==> src/rtl/uart_rx_fifo.sv <==
// UART receiver with runtime baud divisor, 3-sample majority vote, optional parity,
// and a show-ahead receive FIFO with sticky overrun reporting.
module uart_rx_fifo #(
  parameter int unsigned DATA_BITS  = 8,
  parameter int unsigned PARITY     = 0,
  parameter int unsigned FIFO_DEPTH = 4,
  parameter int unsigned DIV_WIDTH  = 16
) (
  input  logic                            clk,
  input  logic                            rst,
  input  logic [DIV_WIDTH-1:0]            div,
  input  logic                            rx,
  input  logic                            rd,
  input  logic                            clr,
  output logic [DATA_BITS-1:0]            data,
  output logic                            frame_err,
  output logic                            parity_err,
  output logic                            valid,
  output logic [$clog2(FIFO_DEPTH):0]     level,
  output logic                            overrun,
  output logic                            irq
);

  localparam int unsigned AW = $clog2(FIFO_DEPTH);
  localparam int unsigned LW = AW + 1;
  localparam int unsigned BW = $clog2(DATA_BITS + 1);
  localparam int unsigned EW = DATA_BITS + 2;
  localparam logic [DIV_WIDTH-1:0] One    = DIV_WIDTH'(1);
  localparam logic [DIV_WIDTH-1:0] DivMin = DIV_WIDTH'(4);

  typedef enum logic [2:0] {StIdle, StStart, StData, StParity, StStop} state_e;

  state_e                 state_q, state_d;
  logic                   rx_meta_q, rs_q;
  logic [DIV_WIDTH-1:0]   cnt_q, cnt_d, dlen_q, dlen_d;
  logic [BW-1:0]          bit_q, bit_d;
  logic [DATA_BITS-1:0]   shreg_q, shreg_d;
  logic                   s0_q, s0_d, s1_q, s1_d;
  logic                   perr_q, perr_d;
  logic                   push, vote;
  logic                   samp0, samp1, samp2, last;
  logic [DIV_WIDTH-1:0]   half;
  logic [EW-1:0]          push_entry;

  logic [EW-1:0]          mem_q [FIFO_DEPTH];
  logic [AW-1:0]          wr_ptr_q, wr_ptr_d, rd_ptr_q, rd_ptr_d;
  logic [LW-1:0]          level_q, level_d;
  logic                   overrun_q, overrun_d;
  logic                   pop, full, push_en;
  logic [EW-1:0]          head;

  assign half  = dlen_q >> 1;
  assign samp0 = (cnt_q == half - One);
  assign samp1 = (cnt_q == half);
  assign samp2 = (cnt_q == half + One);
  assign last  = (cnt_q == dlen_q - One);
  // Third sample is the live line value; the first two were captured earlier.
  assign vote  = (s0_q & s1_q) | (s0_q & rs_q) | (s1_q & rs_q);

  always_comb begin
    state_d    = state_q;
    cnt_d      = last ? '0 : cnt_q + One;
    dlen_d     = dlen_q;
    bit_d      = bit_q;
    shreg_d    = shreg_q;
    perr_d     = perr_q;
    s0_d       = samp0 ? rs_q : s0_q;
    s1_d       = samp1 ? rs_q : s1_q;
    push       = 1'b0;
    push_entry = {perr_q, ~vote, shreg_q};
    unique case (state_q)
      StIdle: begin
        cnt_d  = '0;
        bit_d  = '0;
        perr_d = 1'b0;
        if (!rs_q) begin
          state_d = StStart;
          dlen_d  = (div < DivMin) ? DivMin : div;
        end
      end
      StStart: begin
        if (samp2 && vote) begin
          state_d = StIdle;
          cnt_d   = '0;
        end else if (last) begin
          state_d = StData;
          bit_d   = '0;
        end
      end
      StData: begin
        if (samp2) shreg_d = {vote, shreg_q[DATA_BITS-1:1]};
        if (last) begin
          if (bit_q == BW'(DATA_BITS - 1)) begin
            state_d = (PARITY != 0) ? StParity : StStop;
            bit_d   = '0;
          end else begin
            bit_d = bit_q + BW'(1);
          end
        end
      end
      StParity: begin
        if (samp2) perr_d = ((^shreg_q) ^ vote) != (PARITY == 1);
        if (last) state_d = StStop;
      end
      StStop: begin
        // Push on the last vote sample and resync without waiting out the stop bit.
        if (samp2) begin
          push    = 1'b1;
          state_d = StIdle;
          cnt_d   = '0;
        end
      end
      default: state_d = StIdle;
    endcase
  end

  assign pop     = rd && valid;
  assign full    = (level_q == LW'(FIFO_DEPTH));
  assign push_en = push && (!full || pop);

  always_comb begin
    wr_ptr_d  = push_en ? wr_ptr_q + AW'(1) : wr_ptr_q;
    rd_ptr_d  = pop ? rd_ptr_q + AW'(1) : rd_ptr_q;
    level_d   = level_q;
    if (push_en && !pop) level_d = level_q + LW'(1);
    if (!push_en && pop) level_d = level_q - LW'(1);
    overrun_d = overrun_q;
    if (push && full && !pop) overrun_d = 1'b1;
    else if (clr)             overrun_d = 1'b0;
  end

  always_ff @(posedge clk) begin
    if (rst) begin
      rx_meta_q <= 1'b1;
      rs_q      <= 1'b1;
      state_q   <= StIdle;
      cnt_q     <= '0;
      dlen_q    <= DivMin;
      bit_q     <= '0;
      shreg_q   <= '0;
      s0_q      <= 1'b1;
      s1_q      <= 1'b1;
      perr_q    <= 1'b0;
      wr_ptr_q  <= '0;
      rd_ptr_q  <= '0;
      level_q   <= '0;
      overrun_q <= 1'b0;
    end else begin
      rx_meta_q <= rx;
      rs_q      <= rx_meta_q;
      state_q   <= state_d;
      cnt_q     <= cnt_d;
      dlen_q    <= dlen_d;
      bit_q     <= bit_d;
      shreg_q   <= shreg_d;
      s0_q      <= s0_d;
      s1_q      <= s1_d;
      perr_q    <= perr_d;
      wr_ptr_q  <= wr_ptr_d;
      rd_ptr_q  <= rd_ptr_d;
      level_q   <= level_d;
      overrun_q <= overrun_d;
    end
  end

  // Storage needs no reset: the head is gated by valid.
  always_ff @(posedge clk) begin
    if (!rst && push_en) mem_q[wr_ptr_q] <= push_entry;
  end

  assign head       = mem_q[rd_ptr_q];
  assign valid      = (level_q != '0);
  assign irq        = valid;
  assign level      = level_q;
  assign overrun    = overrun_q;
  assign data       = valid ? head[DATA_BITS-1:0] : '0;
  assign frame_err  = valid & head[DATA_BITS];
  assign parity_err = valid & head[DATA_BITS+1];

endmodule

==> config.mk <==
export PLATFORM = ihp-sg13g2
export DESIGN_NAME = uart_rx_fifo
export DESIGN_NICKNAME = d
export VERILOG_FILES = /design/src/rtl/uart_rx_fifo.sv
export SDC_FILE = /design/constraint.sdc
export NUM_CORES = 1
export LEC_CHECK = 0
export ABC_AREA = 0
export CELL_PAD_IN_SITES_DETAIL_PLACEMENT = 2
export CELL_PAD_IN_SITES_GLOBAL_PLACEMENT = 2
export CORE_UTILIZATION = 40
export DETAILED_ROUTE_END_ITERATION = 7
export DONT_BUFFER_PORTS = 1
export PLACE_DENSITY_LB_ADDON = 0.15
export SETUP_SLACK_MARGIN = 0.1
export SLEW_MARGIN = 10
export SYNTH_ARGS = -nofsm -noshare
export SYNTH_HDL_FRONTEND = slang
export SYNTH_SLANG_ARGS = --single-unit
==> constraint.sdc <==
create_clock -name clk -period 2.3 [get_ports clk]
set_input_delay 0.575 -clock clk [delete_from_list [all_inputs] [get_ports clk]]
set_output_delay 0.575 -clock clk [all_outputs]
set_load 0.05 [all_outputs]
==> flow_summary_export.csv, run 1 <==
group,metric,value,unit
route,wl_per_cell,31.9,µm
worst_setup_path,end_kind,"flop",
route,drtIter0Drc,339,
grt,globalRouteTotalUtil,8.72,%
power_and_ir_drop,p_seq_share,57.2,%
route,first_pass_iters,4,
timing,period_minus_slack,2.11,ns
floorplan,rows,46,
timing,report.final.slew_viol_count,0,
timing,slew_headroom,82.1,%
route,drc,0,
final_layout,nets,918,
floorplan,initial_utilization,40.7,%
flow_run,cap_violations,0,
power_and_ir_drop,power.total,0.00423,W
run_status,violations,"fanout limit",
grt,grt_pass1_wl,44.9,mm
synthesis,synth_cell_types,34,
floorplan,ios,37,
timing,drv_fanout,1,
timing,final-setup-viol-count,0,
hold_path,hold_class,"flop to flop",
synthesis,yosysSeqAreaShare,40.1,%
power_and_ir_drop,irDropWorstVdd,11.1,mV
power_and_ir_drop,share_comb_of_total_power,4.2,%
synthesis,synth_ff_type,"dfrbpq_1",
worst_setup_path,criticalPathCategory,"flop to flop",
timing,finalSetupTns,0,ns
floorplan,die_w,211,µm
worst_setup_path,cp.arrival,2.30,ns
worst_setup_path,cp_max_fo,8,
floorplan,core,30600,µm²
worst_setup_path,worst_path_max_delay_cell,"dfrbpq_1",
final_layout,syn2layout_area_growth,12.3,%
timing,skew,0.0135,ns
worst_setup_path,reg2regPathDepth,12,
grt,grt_max_degree,62,
power_and_ir_drop,internal-power,0.00352,W
synthesis,avgSynthCellArea,16.1,µm²
final_layout,insertedDiodeCount,0,
timing,hold_viol,0,
clocking,clk-insertion-delay-late,0.31,ns
floorplan,nWellTaps,0,
synthesis,synthTopCellsByArea,"dfrbpq_1 (40%), mux2_1 (9.3%), xnor2_1 (3.8%), mux4_1 (3.4%), buf_1 (3.3%)",
clocking,cts_made_buffers,17,
worst_setup_path,cp_cell_sequence,"buf_2 > nor3_1 > buf_1 > and3_2 > nand3_1 > a221oi_1 > nand3_1 > buf_4 > buf_1 > nor3_1 > mux2_1 > a21o_1",
timing,tightest_slew,0.448,ns
route,wirelength,28.9,mm
synthesis,ys_warn_count,1,
synthesis,synth_area,12500,µm²
route,postRouteAntennaNets,0,
timing,fmax,473,MHz
clocking,htree_levels,4,
floorplan,die_area,44700,µm²
worst_setup_path,r2r_setup_slack,0.19,ns
synthesis,synth_top_area_share,40.1,%
power_and_ir_drop,p_clk_share,38.6,%
power_and_ir_drop,swShare,16.6,%
placed_design,gp_congestion,0.480,
worst_setup_path,critPathCapture,"bit_q[0]$_SDFFE_PP0P_",
run_status,status,"finished with violations",
worst_setup_path,cp_top_family,"simple AND/OR/NAND/NOR gates",
final_layout,drive_gt1_share,6.52,%
clocking,ctsLongestPathBuffers,2,
floorplan,die_y,211,µm
placed_design,numPortBuffers,0,
power_and_ir_drop,p_leak,1080,nW
clocking,cts_sinks,102,
route,vias,5627,
worst_setup_path,reg2reg_to,"bit_q[0]$_SDFFE_PP0P_",
worst_setup_path,cp.depth,12,
grt,antenna_found_initial,0,
clocking,cts.hold.buffers_added,0,
placed_design,dpl.hpwl,22.3,mm
clocking,cts_tree,"done",
power_and_ir_drop,powerDensity,302,nW/µm²
worst_setup_path,worstPathRequired,2.49,ns
timing,rsz0062_at_grt,"no",
worst_setup_path,start_kind,"flop",
route,post_drt_via_cell_ratio,6.22,
worst_setup_path,rr_startpoint,"dlen_q[5]$_SDFFE_PP0P_",
clocking,clk_pin_slew,0.03,ns
synthesis,syn_inst,775,
grt,grt_pass1_vias,6121,
worst_setup_path,slowest_delay,0.24,ns
synthesis,yosysTopAreaCell,"dfrbpq_1",
synthesis,synth.ff_latch_count,102,
worst_setup_path,critPathLaunch,"dlen_q[5]$_SDFFE_PP0P_",
grt,gr-total-overflow,0,
timing,fin_crit_sh,91.9,%
power_and_ir_drop,switchingPower,0.000702,W
clocking,clockRootBuffer,"buf_8",
worst_setup_path,critPathBufInv,4,
[cell type report]
class | count | area (µm²)
Clock buffer | 17 | 749
Inverter | 27 | 147
Timing Repair Buffer | 93 | 822
Tie cell | 102 | 740
Sequential cell | 102 | 5000
Multi-Input combinational cell | 554 | 6470
Fill cell | 1991 | 16600
Clock inverter | 10 | 54.4
[cell usage in the layout, fill, tap and decap left out, types with 31 or more instances in the layout]
cell type	netlist	layout
a21oi_1	32	32
buf_1	57	67
dfrbpq_1	102	98
inv_1	27	37
mux2_1	64	64
nand2_1	53	52
nor2_1	53	53
nor2b_1	38	37
nor3_1	32	31
tiehi	1	102
xnor2_1	33	33
[flip-flops by register name, summed over array words and instances (netlist names), named ones only]
signal / count
rs_q: 1
bit_q: 4
shreg_q: 8
overrun: 1
dlen_q: 16
state_q: 3
perr_q: 1
rx_meta_q: 1
rd_ptr_q: 2
level: 3
cnt_q: 16
mem_q: 40
s1_q: 1
s0_q: 1
wr_ptr_q: 2
[tightest hold or removal path, delay by kind of cell, from the launching register on]
| family | cells | cell delay [ns] |
|---|---|---|
| compound gates | 1 | 0.03 |
| simple gates | 1 | 0.04 |
| flops | 1 | 0.18 |
[how the worst min path moves through the flow]
| stage | from | endpoint | slack [ns] | cells after the start |
|---|---|---|---|---|
| final | bit_q[3]$_SDFFE_PP0P_ | bit_q[3]$_SDFFE_PP0P_ | 0.29 | 2 |
| after floorplan | bit_q[3]$_SDFFE_PP0P_ | bit_q[3]$_SDFFE_PP0P_ | 0.25 | 2 |
| after global placement | bit_q[3]$_SDFFE_PP0P_ | bit_q[3]$_SDFFE_PP0P_ | 0.27 | 2 |
| after global routing | bit_q[3]$_SDFFE_PP0P_ | bit_q[3]$_SDFFE_PP0P_ | 0.30 | 2 |
| after CTS | bit_q[3]$_SDFFE_PP0P_ | bit_q[3]$_SDFFE_PP0P_ | 0.29 | 2 |
| after detailed placement | bit_q[3]$_SDFFE_PP0P_ | bit_q[3]$_SDFFE_PP0P_ | 0.28 | 2 |
[stage by stage]
stage / setup WS [ns] / hold WS [ns] / cells / util (%) / area (µm²)
2_1_floorplan: 0.434 / 0.254 / 876 / - / 13200
3_5_place_dp: -0.0963 / 0.281 / 860 / 42.3 / 13000
3_3_place_gp: -0.0419 / 0.269 / 860 / 42.3 / 13000
6_report: 0.185 / 0.287 / 905 / 45.7 / 14000
5_1_grt: 0.0723 / 0.305 / 905 / 45.7 / 14000
4_1_cts: 0.102 / 0.290 / 891 / 45.1 / 13800
[cells by family (layout without fill, tap and decap cells)]
logic type	Yosys count	count (layout)	share of synthesized area, %
and+or+nand+nor	332	332	24.9
buffers and inverters	118	147	8.14
DFF	102	102	40.1
AOI/OAI and AO/OA	89	89	7.38
muxes	75	75	12.7
xor gates and xnor gates	58	58	6.76
other	1	102	0.0583
[power groups by stage]
stage / sequential, W / combinational (W) / clock, W
final: 0.00242 / 0.000178 / 0.00163
after global routing: 0.00242 / 0.000198 / 0.00173
after CTS: 0.00241 / 0.000167 / 0.00167
after detailed placement: 0.00244 / 0.000165 / 0
after global placement: 0.00244 / 0.000160 / 0
after floorplan: 0.00243 / 0.000143 / 0
[layer usage]
metal   global-route usage (%)  wire length [µm]  vias up  part of all wire, %
Metal5                       0                14        -                0.048
Metal4                       0               252        3                 0.87
Metal2                    21.6             15700     2648                   54
Metal1                       -                 -     2913                    -
Metal3                    14.1             12900       63                   45
[Yosys cell counts, types with 6 or more instances]
cell type	count
dfrbpq_1	102
nor2_1	53
buf_4	8
inv_1	27
a21oi_1	32
a22oi_1	11
nand2b_1	15
nand4_1	24
or2_1	10
mux4_1	11
o21ai_1	27
nand3_1	24
or4_1	7
nor3_1	32
nor4_1	27
nand2_1	53
xor2_1	25
xnor2_1	33
a221oi_1	13
a21o_1	6
mux2_1	64
nor2b_1	38
buf_2	22
and2_1	22
buf_1	57
nand3b_1	10
[what timing repair did]
item | in CTS | in global routing
resized for setup | 6 | 15
endpoints found under the hold margin | 0 | 0
setup endpoints to repair | 55 | 74
cloned | 0 | 0
pin swaps | 4 | 13
setup buffers | 4 | 14
Note: power is estimated with default switching activity, not from simulation.
==> inputs of run 2 (changes only) <==
--- a/config.mk
+++ b/config.mk
@@ -8,7 +8,8 @@
 export ABC_AREA = 0
 export CELL_PAD_IN_SITES_DETAIL_PLACEMENT = 2
 export CELL_PAD_IN_SITES_GLOBAL_PLACEMENT = 2
-export CORE_UTILIZATION = 40
+export CORE_UTILIZATION = 42
+export CTS_CLUSTER_DIAMETER = 120
 export DETAILED_ROUTE_END_ITERATION = 7
 export DONT_BUFFER_PORTS = 1
 export PLACE_DENSITY_LB_ADDON = 0.15
==> flow_summary_export.csv, run 2 (synthesized netlist as in run 1, its figures left out) <==
group,metric,value,unit
timing,fin_crit_sh,90.4,%
worst_setup_path,start_kind,"flop",
run_status,status,"finished with violations",
final_layout,syn2layout_area_growth,11.9,%
timing,finalSetupTns,0,ns
floorplan,nWellTaps,0,
floorplan,die_y,207,µm
timing,final-setup-viol-count,0,
worst_setup_path,r2r_setup_slack,0.22,ns
power_and_ir_drop,share_comb_of_total_power,4.1,%
worst_setup_path,crit_path_frequent_cell,"buf_2",
clocking,cts_tree,"done",
final_layout,final.fill_count,1886,
grt,gr-total-overflow,0,
worst_setup_path,reg2regPathDepth,11,
placed_design,dpl.hpwl,22.1,mm
final_layout,final_common_cell,"tiehi",
grt,grt_max_degree,62,
power_and_ir_drop,irDropWorstVdd,4.51,mV
final_layout,insertedDiodeCount,0,
final_layout,reg_top3,"mem_q (40), cnt_q (16), dlen_q (16)",
final_layout,largest_reg_flops,40,
worst_setup_path,cp.arrival,2.26,ns
clocking,clk-insertion-delay-late,0.31,ns
timing,slew_headroom,80.5,%
floorplan,core,29200,µm²
grt,antenna_found_initial,0,
route,drc,0,
clocking,cts_made_buffers,17,
placed_design,numPortBuffers,0,
timing,period_minus_slack,2.08,ns
route,metal2_length,15.9,mm
hold_path,min_to,"bit_q[3]$_SDFFE_PP0P_",
timing,rsz0062_at_grt,"no",
worst_setup_path,cp_max_fo,8,
power_and_ir_drop,p_leak,999,nW
placed_design,place_area,12900,µm²
clocking,htree_levels,4,
route,drtIter0Drc,339,
timing,fmax,481,MHz
timing,hold_ws,0.292,ns
clocking,cts.hold.buffers_added,0,
route,vias,5698,
clocking,clockRootBuffer,"buf_8",
grt,grt_pass1_wl,44.8,mm
timing,tightest_slew,0.489,ns
final_layout,nets,911,
route,metal3_length,12.8,mm
final_layout,final_cell_mix,"tiehi (102), dfrbpq_1 (98), buf_1 (65), mux2_1 (64), nand2_1 (52)",
floorplan,die_area,42900,µm²
power_and_ir_drop,p_clk_share,38.9,%
grt,grt_pass1_vias,6177,
route,route.metal4.wl,525,µm
flow_run,cap_violations,0,
worst_setup_path,reg2reg_to,"mem_q[1][1]$_DFFE_PP_",
placed_design,gp_congestion,0.515,
power_and_ir_drop,switchingPower,0.000718,W
route,wirelength,29.2,mm
run_status,violations,"fanout limit",
route,first_pass_iters,4,
worst_setup_path,cp_cell_sequence,"nand3_1 > a221oi_1 > and2_1 > nand4_1 > nor4_2 > buf_2 > nand3b_1 > buf_2 > or4_1 > buf_8 > mux2_1",
worst_setup_path,end_kind,"flop",
timing,skew,0.0181,ns
timing,report.final.slew_viol_count,0,
final_layout,regMostFlops,"mem_q",
timing,hold_viol,0,
route,wl_per_cell,32.5,µm
route,postRouteAntennaNets,0,
hold_path,min_path_cells,2,
power_and_ir_drop,internal-power,0.00352,W
final_layout,finalNonFillerCells,898,
worst_setup_path,cp.depth,11,
clocking,ctsLongestPathBuffers,2,
final_layout,drive_gt1_share,5.90,%
power_and_ir_drop,swShare,16.9,%
worst_setup_path,cp_top_family,"simple AND/OR/NAND/NOR gates",
placed_design,dpl.cell_count,856,
worst_setup_path,worstPathRequired,2.48,ns
floorplan,rows,45,
worst_setup_path,slowest_delay,0.27,ns
timing,drv_fanout,1,
hold_path,min_from,"bit_q[3]$_SDFFE_PP0P_",
power_and_ir_drop,powerDensity,304,nW/µm²
floorplan,initial_utilization,42.6,%
clocking,cts_sinks,102,
worst_setup_path,critPathBufInv,3,
clocking,clk_pin_slew,0.03,ns
power_and_ir_drop,p_seq_share,57.0,%
worst_setup_path,worst_path_max_delay_cell,"dfrbpq_1",
route,post_drt_via_cell_ratio,6.35,
worst_setup_path,rr_startpoint,"dlen_q[8]$_SDFFE_PP0P_",
floorplan,die_w,207,µm
grt,globalRouteTotalUtil,9.22,%
floorplan,ios,37,
hold_path,hold_class,"flop to flop",
worst_setup_path,criticalPathCategory,"flop to flop",
final_layout,final_area,13900,µm²
run 2: changes by cell type in the layout (fill, tap and decap cells not counted):
cell,previous run,this run
nor2_1,53,51
nor3_1,31,32
buf_1,67,65
buf_2,16,10
nor3_2,1,0
and3_1,4,5
nor2b_2,1,0
and3_2,1,0
nor2b_1,37,38
buf_8,6,7
nor2_2,1,3
run 2: layout make-up:
class	count	area, µm²	share of cell area, %
multi-input combinational	554	6470	46.4
sequential	102	5000	35.9
timing repair buffer	86	777	5.57
clock buffer	17	749	5.37
tie	102	740	5.31
inverter	27	147	1.05
clock inverter	10	54.4	0.390
run 2: routing by layer:
metal | share of wire (%) | up-vias | GRT usage, %
Metal1 | - | 2910 | -
Metal2 | 54 | 2719 | 23.1
Metal3 | 44 | 69 | 14.4
Metal4 | 1.8 | 0 | 0.186
Metal5 | 0 | - | 0
run 2: repair_timing:
| item | 4_1_cts | 5_1_grt |
|---|---|---|
| pin swaps | 3 | 10 |
| endpoints found under the setup margin | 35 | 63 |
| gates resized for setup | 9 | 11 |
| endpoints found under the hold margin | 0 | 0 |
| setup buffers | 0 | 15 |
run 2: per-stage QoR:
| step | worst slack, ns | total power (W) | util [%] |
|---|---|---|---|
| 2_1_floorplan | 0.434 | 0.00257 | - |
| 5_1_grt | 0.0391 | 0.00435 | 47.7 |
| 4_1_cts | 0.114 | 0.00426 | 47.1 |
| 6_report | 0.220 | 0.00424 | 47.7 |
| 3_5_place_dp | 0.0147 | 0.00260 | 44.2 |
| 3_3_place_gp | 0.0719 | 0.00260 | 44.2 |
run 2: how the worst max path moves through the flow:
stage | slack, ns | endpoint | start
after floorplan | 0.43 | mem_q[2][8]$_DFFE_PP_ | dlen_q[1]$_SDFFE_PP0P_
after global placement | 0.07 | cnt_q[8]$_SDFF_PP0_ | dlen_q[1]$_SDFFE_PP0P_
after detailed placement | 0.01 | cnt_q[8]$_SDFF_PP0_ | dlen_q[1]$_SDFFE_PP0P_
after CTS | 0.11 | mem_q[3][7]$_DFFE_PP_ | dlen_q[3]$_SDFFE_PP0P_
after global routing | 0.04 | cnt_q[15]$_SDFF_PP0_ | dlen_q[4]$_SDFFE_PP0P_
final | 0.22 | mem_q[1][1]$_DFFE_PP_ | dlen_q[8]$_SDFFE_PP0P_
run 2: worst reg2reg max path, stage delays in order (launching register included):
cell,delay [ns]
dfrbpq_1,0.27
nand3_1,0.25
a221oi_1,0.18
and2_1,0.13
nand4_1,0.15
nor4_2,0.15
buf_2,0.13
nand3b_1,0.08
buf_2,0.12
or4_1,0.25
buf_8,0.12
mux2_1,0.14
run 2: power by group through the flow:
| stage | sequential (W) | combinational, W | clock (W) |
|---|---|---|---|
| global placement | 0.00244 | 0.000158 | 0 |
| floorplan | 0.00243 | 0.000143 | 0 |
| CTS | 0.00242 | 0.000165 | 0.00168 |
| detailed placement | 0.00244 | 0.000163 | 0 |
| global route | 0.00242 | 0.000196 | 0.00174 |
| finish | 0.00242 | 0.000175 | 0.00165 |
==> inputs of run 3 (changes only) <==
--- a/config.mk
+++ b/config.mk
@@ -12,7 +12,7 @@
 export CTS_CLUSTER_DIAMETER = 120
 export DETAILED_ROUTE_END_ITERATION = 7
 export DONT_BUFFER_PORTS = 1
-export PLACE_DENSITY_LB_ADDON = 0.15
+export PLACE_DENSITY = 0.91
 export SETUP_SLACK_MARGIN = 0.1
 export SLEW_MARGIN = 10
 export SYNTH_ARGS = -nofsm -noshare
==> flow_summary_export.csv, run 3 (synthesized netlist as in run 1, its figures left out) <==
group,metric,value,unit
floorplan,nWellTaps,0,
timing,hold_viol,0,
worst_setup_path,r2r_setup_slack,0.11,ns
timing,hold_ws,0.292,ns
route,first_pass_iters,5,
final_layout,final.fill_count,1859,
timing,finalSetupTns,0,ns
final_layout,nets,926,
hold_path,hold_class,"flop to flop",
final_layout,regMostFlops,"mem_q",
run_status,violations,"fanout limit",
final_layout,syn2layout_area_growth,13.0,%
final_layout,register_area,5020,µm²
timing,rsz0062_at_grt,"yes",
route,post_drt_via_cell_ratio,6.81,
clocking,htree_levels,4,
timing,fin_crit_sh,95.4,%
placed_design,dpl.hpwl,22.0,mm
clocking,ctsLongestPathBuffers,2,
grt,gr-total-overflow,0,
worst_setup_path,cp.arrival,2.39,ns
floorplan,die_area,42900,µm²
clocking,clk-insertion-delay-late,0.32,ns
clocking,cts_made_buffers,17,
timing,slew_headroom,81.1,%
route,vias,6214,
timing,tightest_slew,0.474,ns
floorplan,die_y,207,µm
placed_design,numPortBuffers,0,
grt,globalRouteTotalUtil,9.81,%
clocking,cts.hold.buffers_added,0,
clocking,cts_tree,"done",
route,postRouteAntennaNets,0,
timing,drv_fanout,1,
worst_setup_path,cp_max_fo,8,
timing,skew,0.0151,ns
route,drtIter0Drc,372,
final_layout,largest_reg_flops,40,
route,wl_per_cell,36.5,µm
clocking,cts_sinks,102,
final_layout,reg_top3,"mem_q (40), cnt_q (16), dlen_q (16)",
grt,antenna_found_initial,0,
grt,grt_pass1_wl,47.2,mm
floorplan,ios,37,
run_status,status,"finished with violations",
placed_design,place_area,13000,µm²
flow_run,cap_violations,0,
timing,final-setup-viol-count,0,
floorplan,die_w,207,µm
route,wirelength,33.3,mm
worst_setup_path,end_kind,"flop",
worst_setup_path,reg2regPathDepth,13,
grt,grt_max_degree,62,
timing,fmax,456,MHz
hold_path,min_path_cells,1,
final_layout,multiInputGateArea,6460,µm²
final_layout,drive_gt1_share,7.01,%
worst_setup_path,worstPathRequired,2.49,ns
floorplan,initial_utilization,42.6,%
final_layout,final_cell_mix,"tiehi (102), dfrbpq_1 (92), buf_1 (75), mux2_1 (64), nor2_1 (53)",
floorplan,core,29200,µm²
placed_design,gp_congestion,0.514,
final_layout,insertedDiodeCount,0,
timing,period_minus_slack,2.19,ns
clocking,clockRootBuffer,"buf_8",
final_layout,post-route-util,48.2,%
power_and_ir_drop,p_leak,1000,nW
timing,report.final.slew_viol_count,0,
clocking,clk_pin_slew,0.03,ns
final_layout,final_area,14100,µm²
floorplan,rows,45,
worst_setup_path,start_kind,"flop",
route,drc,0,
power_and_ir_drop,powerDensity,301,nW/µm²
worst_setup_path,criticalPathCategory,"flop to flop",
final_layout,final_common_cell,"tiehi",
power_and_ir_drop,irDropWorstVdd,4.48,mV
grt,grt_pass1_vias,6304,
## run 3: changes by cell type in the layout (fill, tap and decap cells not counted), moves of 2 or more
cell and delta:
buf_1 +10, buf_2 +3, dfrbpq_1 -6, dfrbpq_2 +6, nor2_1 +2, nor2_2 -2
## run 3: where the power goes
part           switching (W)  internal, W
Combinational       0.000122    0.0000629
Sequential         0.0000110      0.00241
Clock               0.000584      0.00106
Total               0.000717      0.00353
## run 3: path summary, 6_finish.rpt
path                          startpoint                     to
setup / recovery  dlen_q[1]$_SDFFE_PP0P_  mem_q[1][8]$_DFFE_PP_
hold / removal      rx_meta_q$_SDFF_PP1_        rs_q$_SDFF_PP1_
setup reg to reg  dlen_q[1]$_SDFFE_PP0P_  mem_q[1][8]$_DFFE_PP_
hold reg to reg     rx_meta_q$_SDFF_PP1_        rs_q$_SDFF_PP1_
## run 3: cell type report
cell class / instances / share of cell area (%)
timing repair buffer: 101 / 6.49
sequential: 102 / 35.6
tie: 102 / 5.26
clock inverter: 10 / 0.387
clock buffer: 17 / 5.32
multi-input combinational: 554 / 45.9
inverter: 27 / 1.04
## run 3: through the flow
stage	cells	total power, W	worst slack (ns)
final	913	0.00424	0.106
after floorplan	876	0.00257	0.434
after global placement	866	0.00259	0.0331
after global routing	913	0.00435	-0.0213
after CTS	895	0.00424	0.101
after detailed placement	866	0.00260	-0.129
## run 3: timing repair
item,in CTS,in global routing
pin swaps,3,11
endpoints found under the setup margin,63,66
setup buffers,2,18
resized for setup,10,25
## run 3: critical path, stage by stage (launching register included)
cell,delay [ns]
dfrbpq_1,0.19
nand4_1,0.16
buf_4,0.13
buf_1,0.09
nor4_2,0.14
buf_2,0.14
mux2_1,0.11
mux2_1,0.12
and3_2,0.19
nand3b_1,0.12
buf_4,0.12
or4_1,0.25
buf_4,0.15
mux2_1,0.15
## run 3: metal layers
layer | wire [µm] | up-vias | track usage (%)
Metal2 | 18900 | 3115 | 26.0
Metal1 | - | 2936 | -
Metal3 | 13300 | 163 | 14.3
Metal5 | 0 | - | 0
Metal4 | 1050 | 0 | 0.186
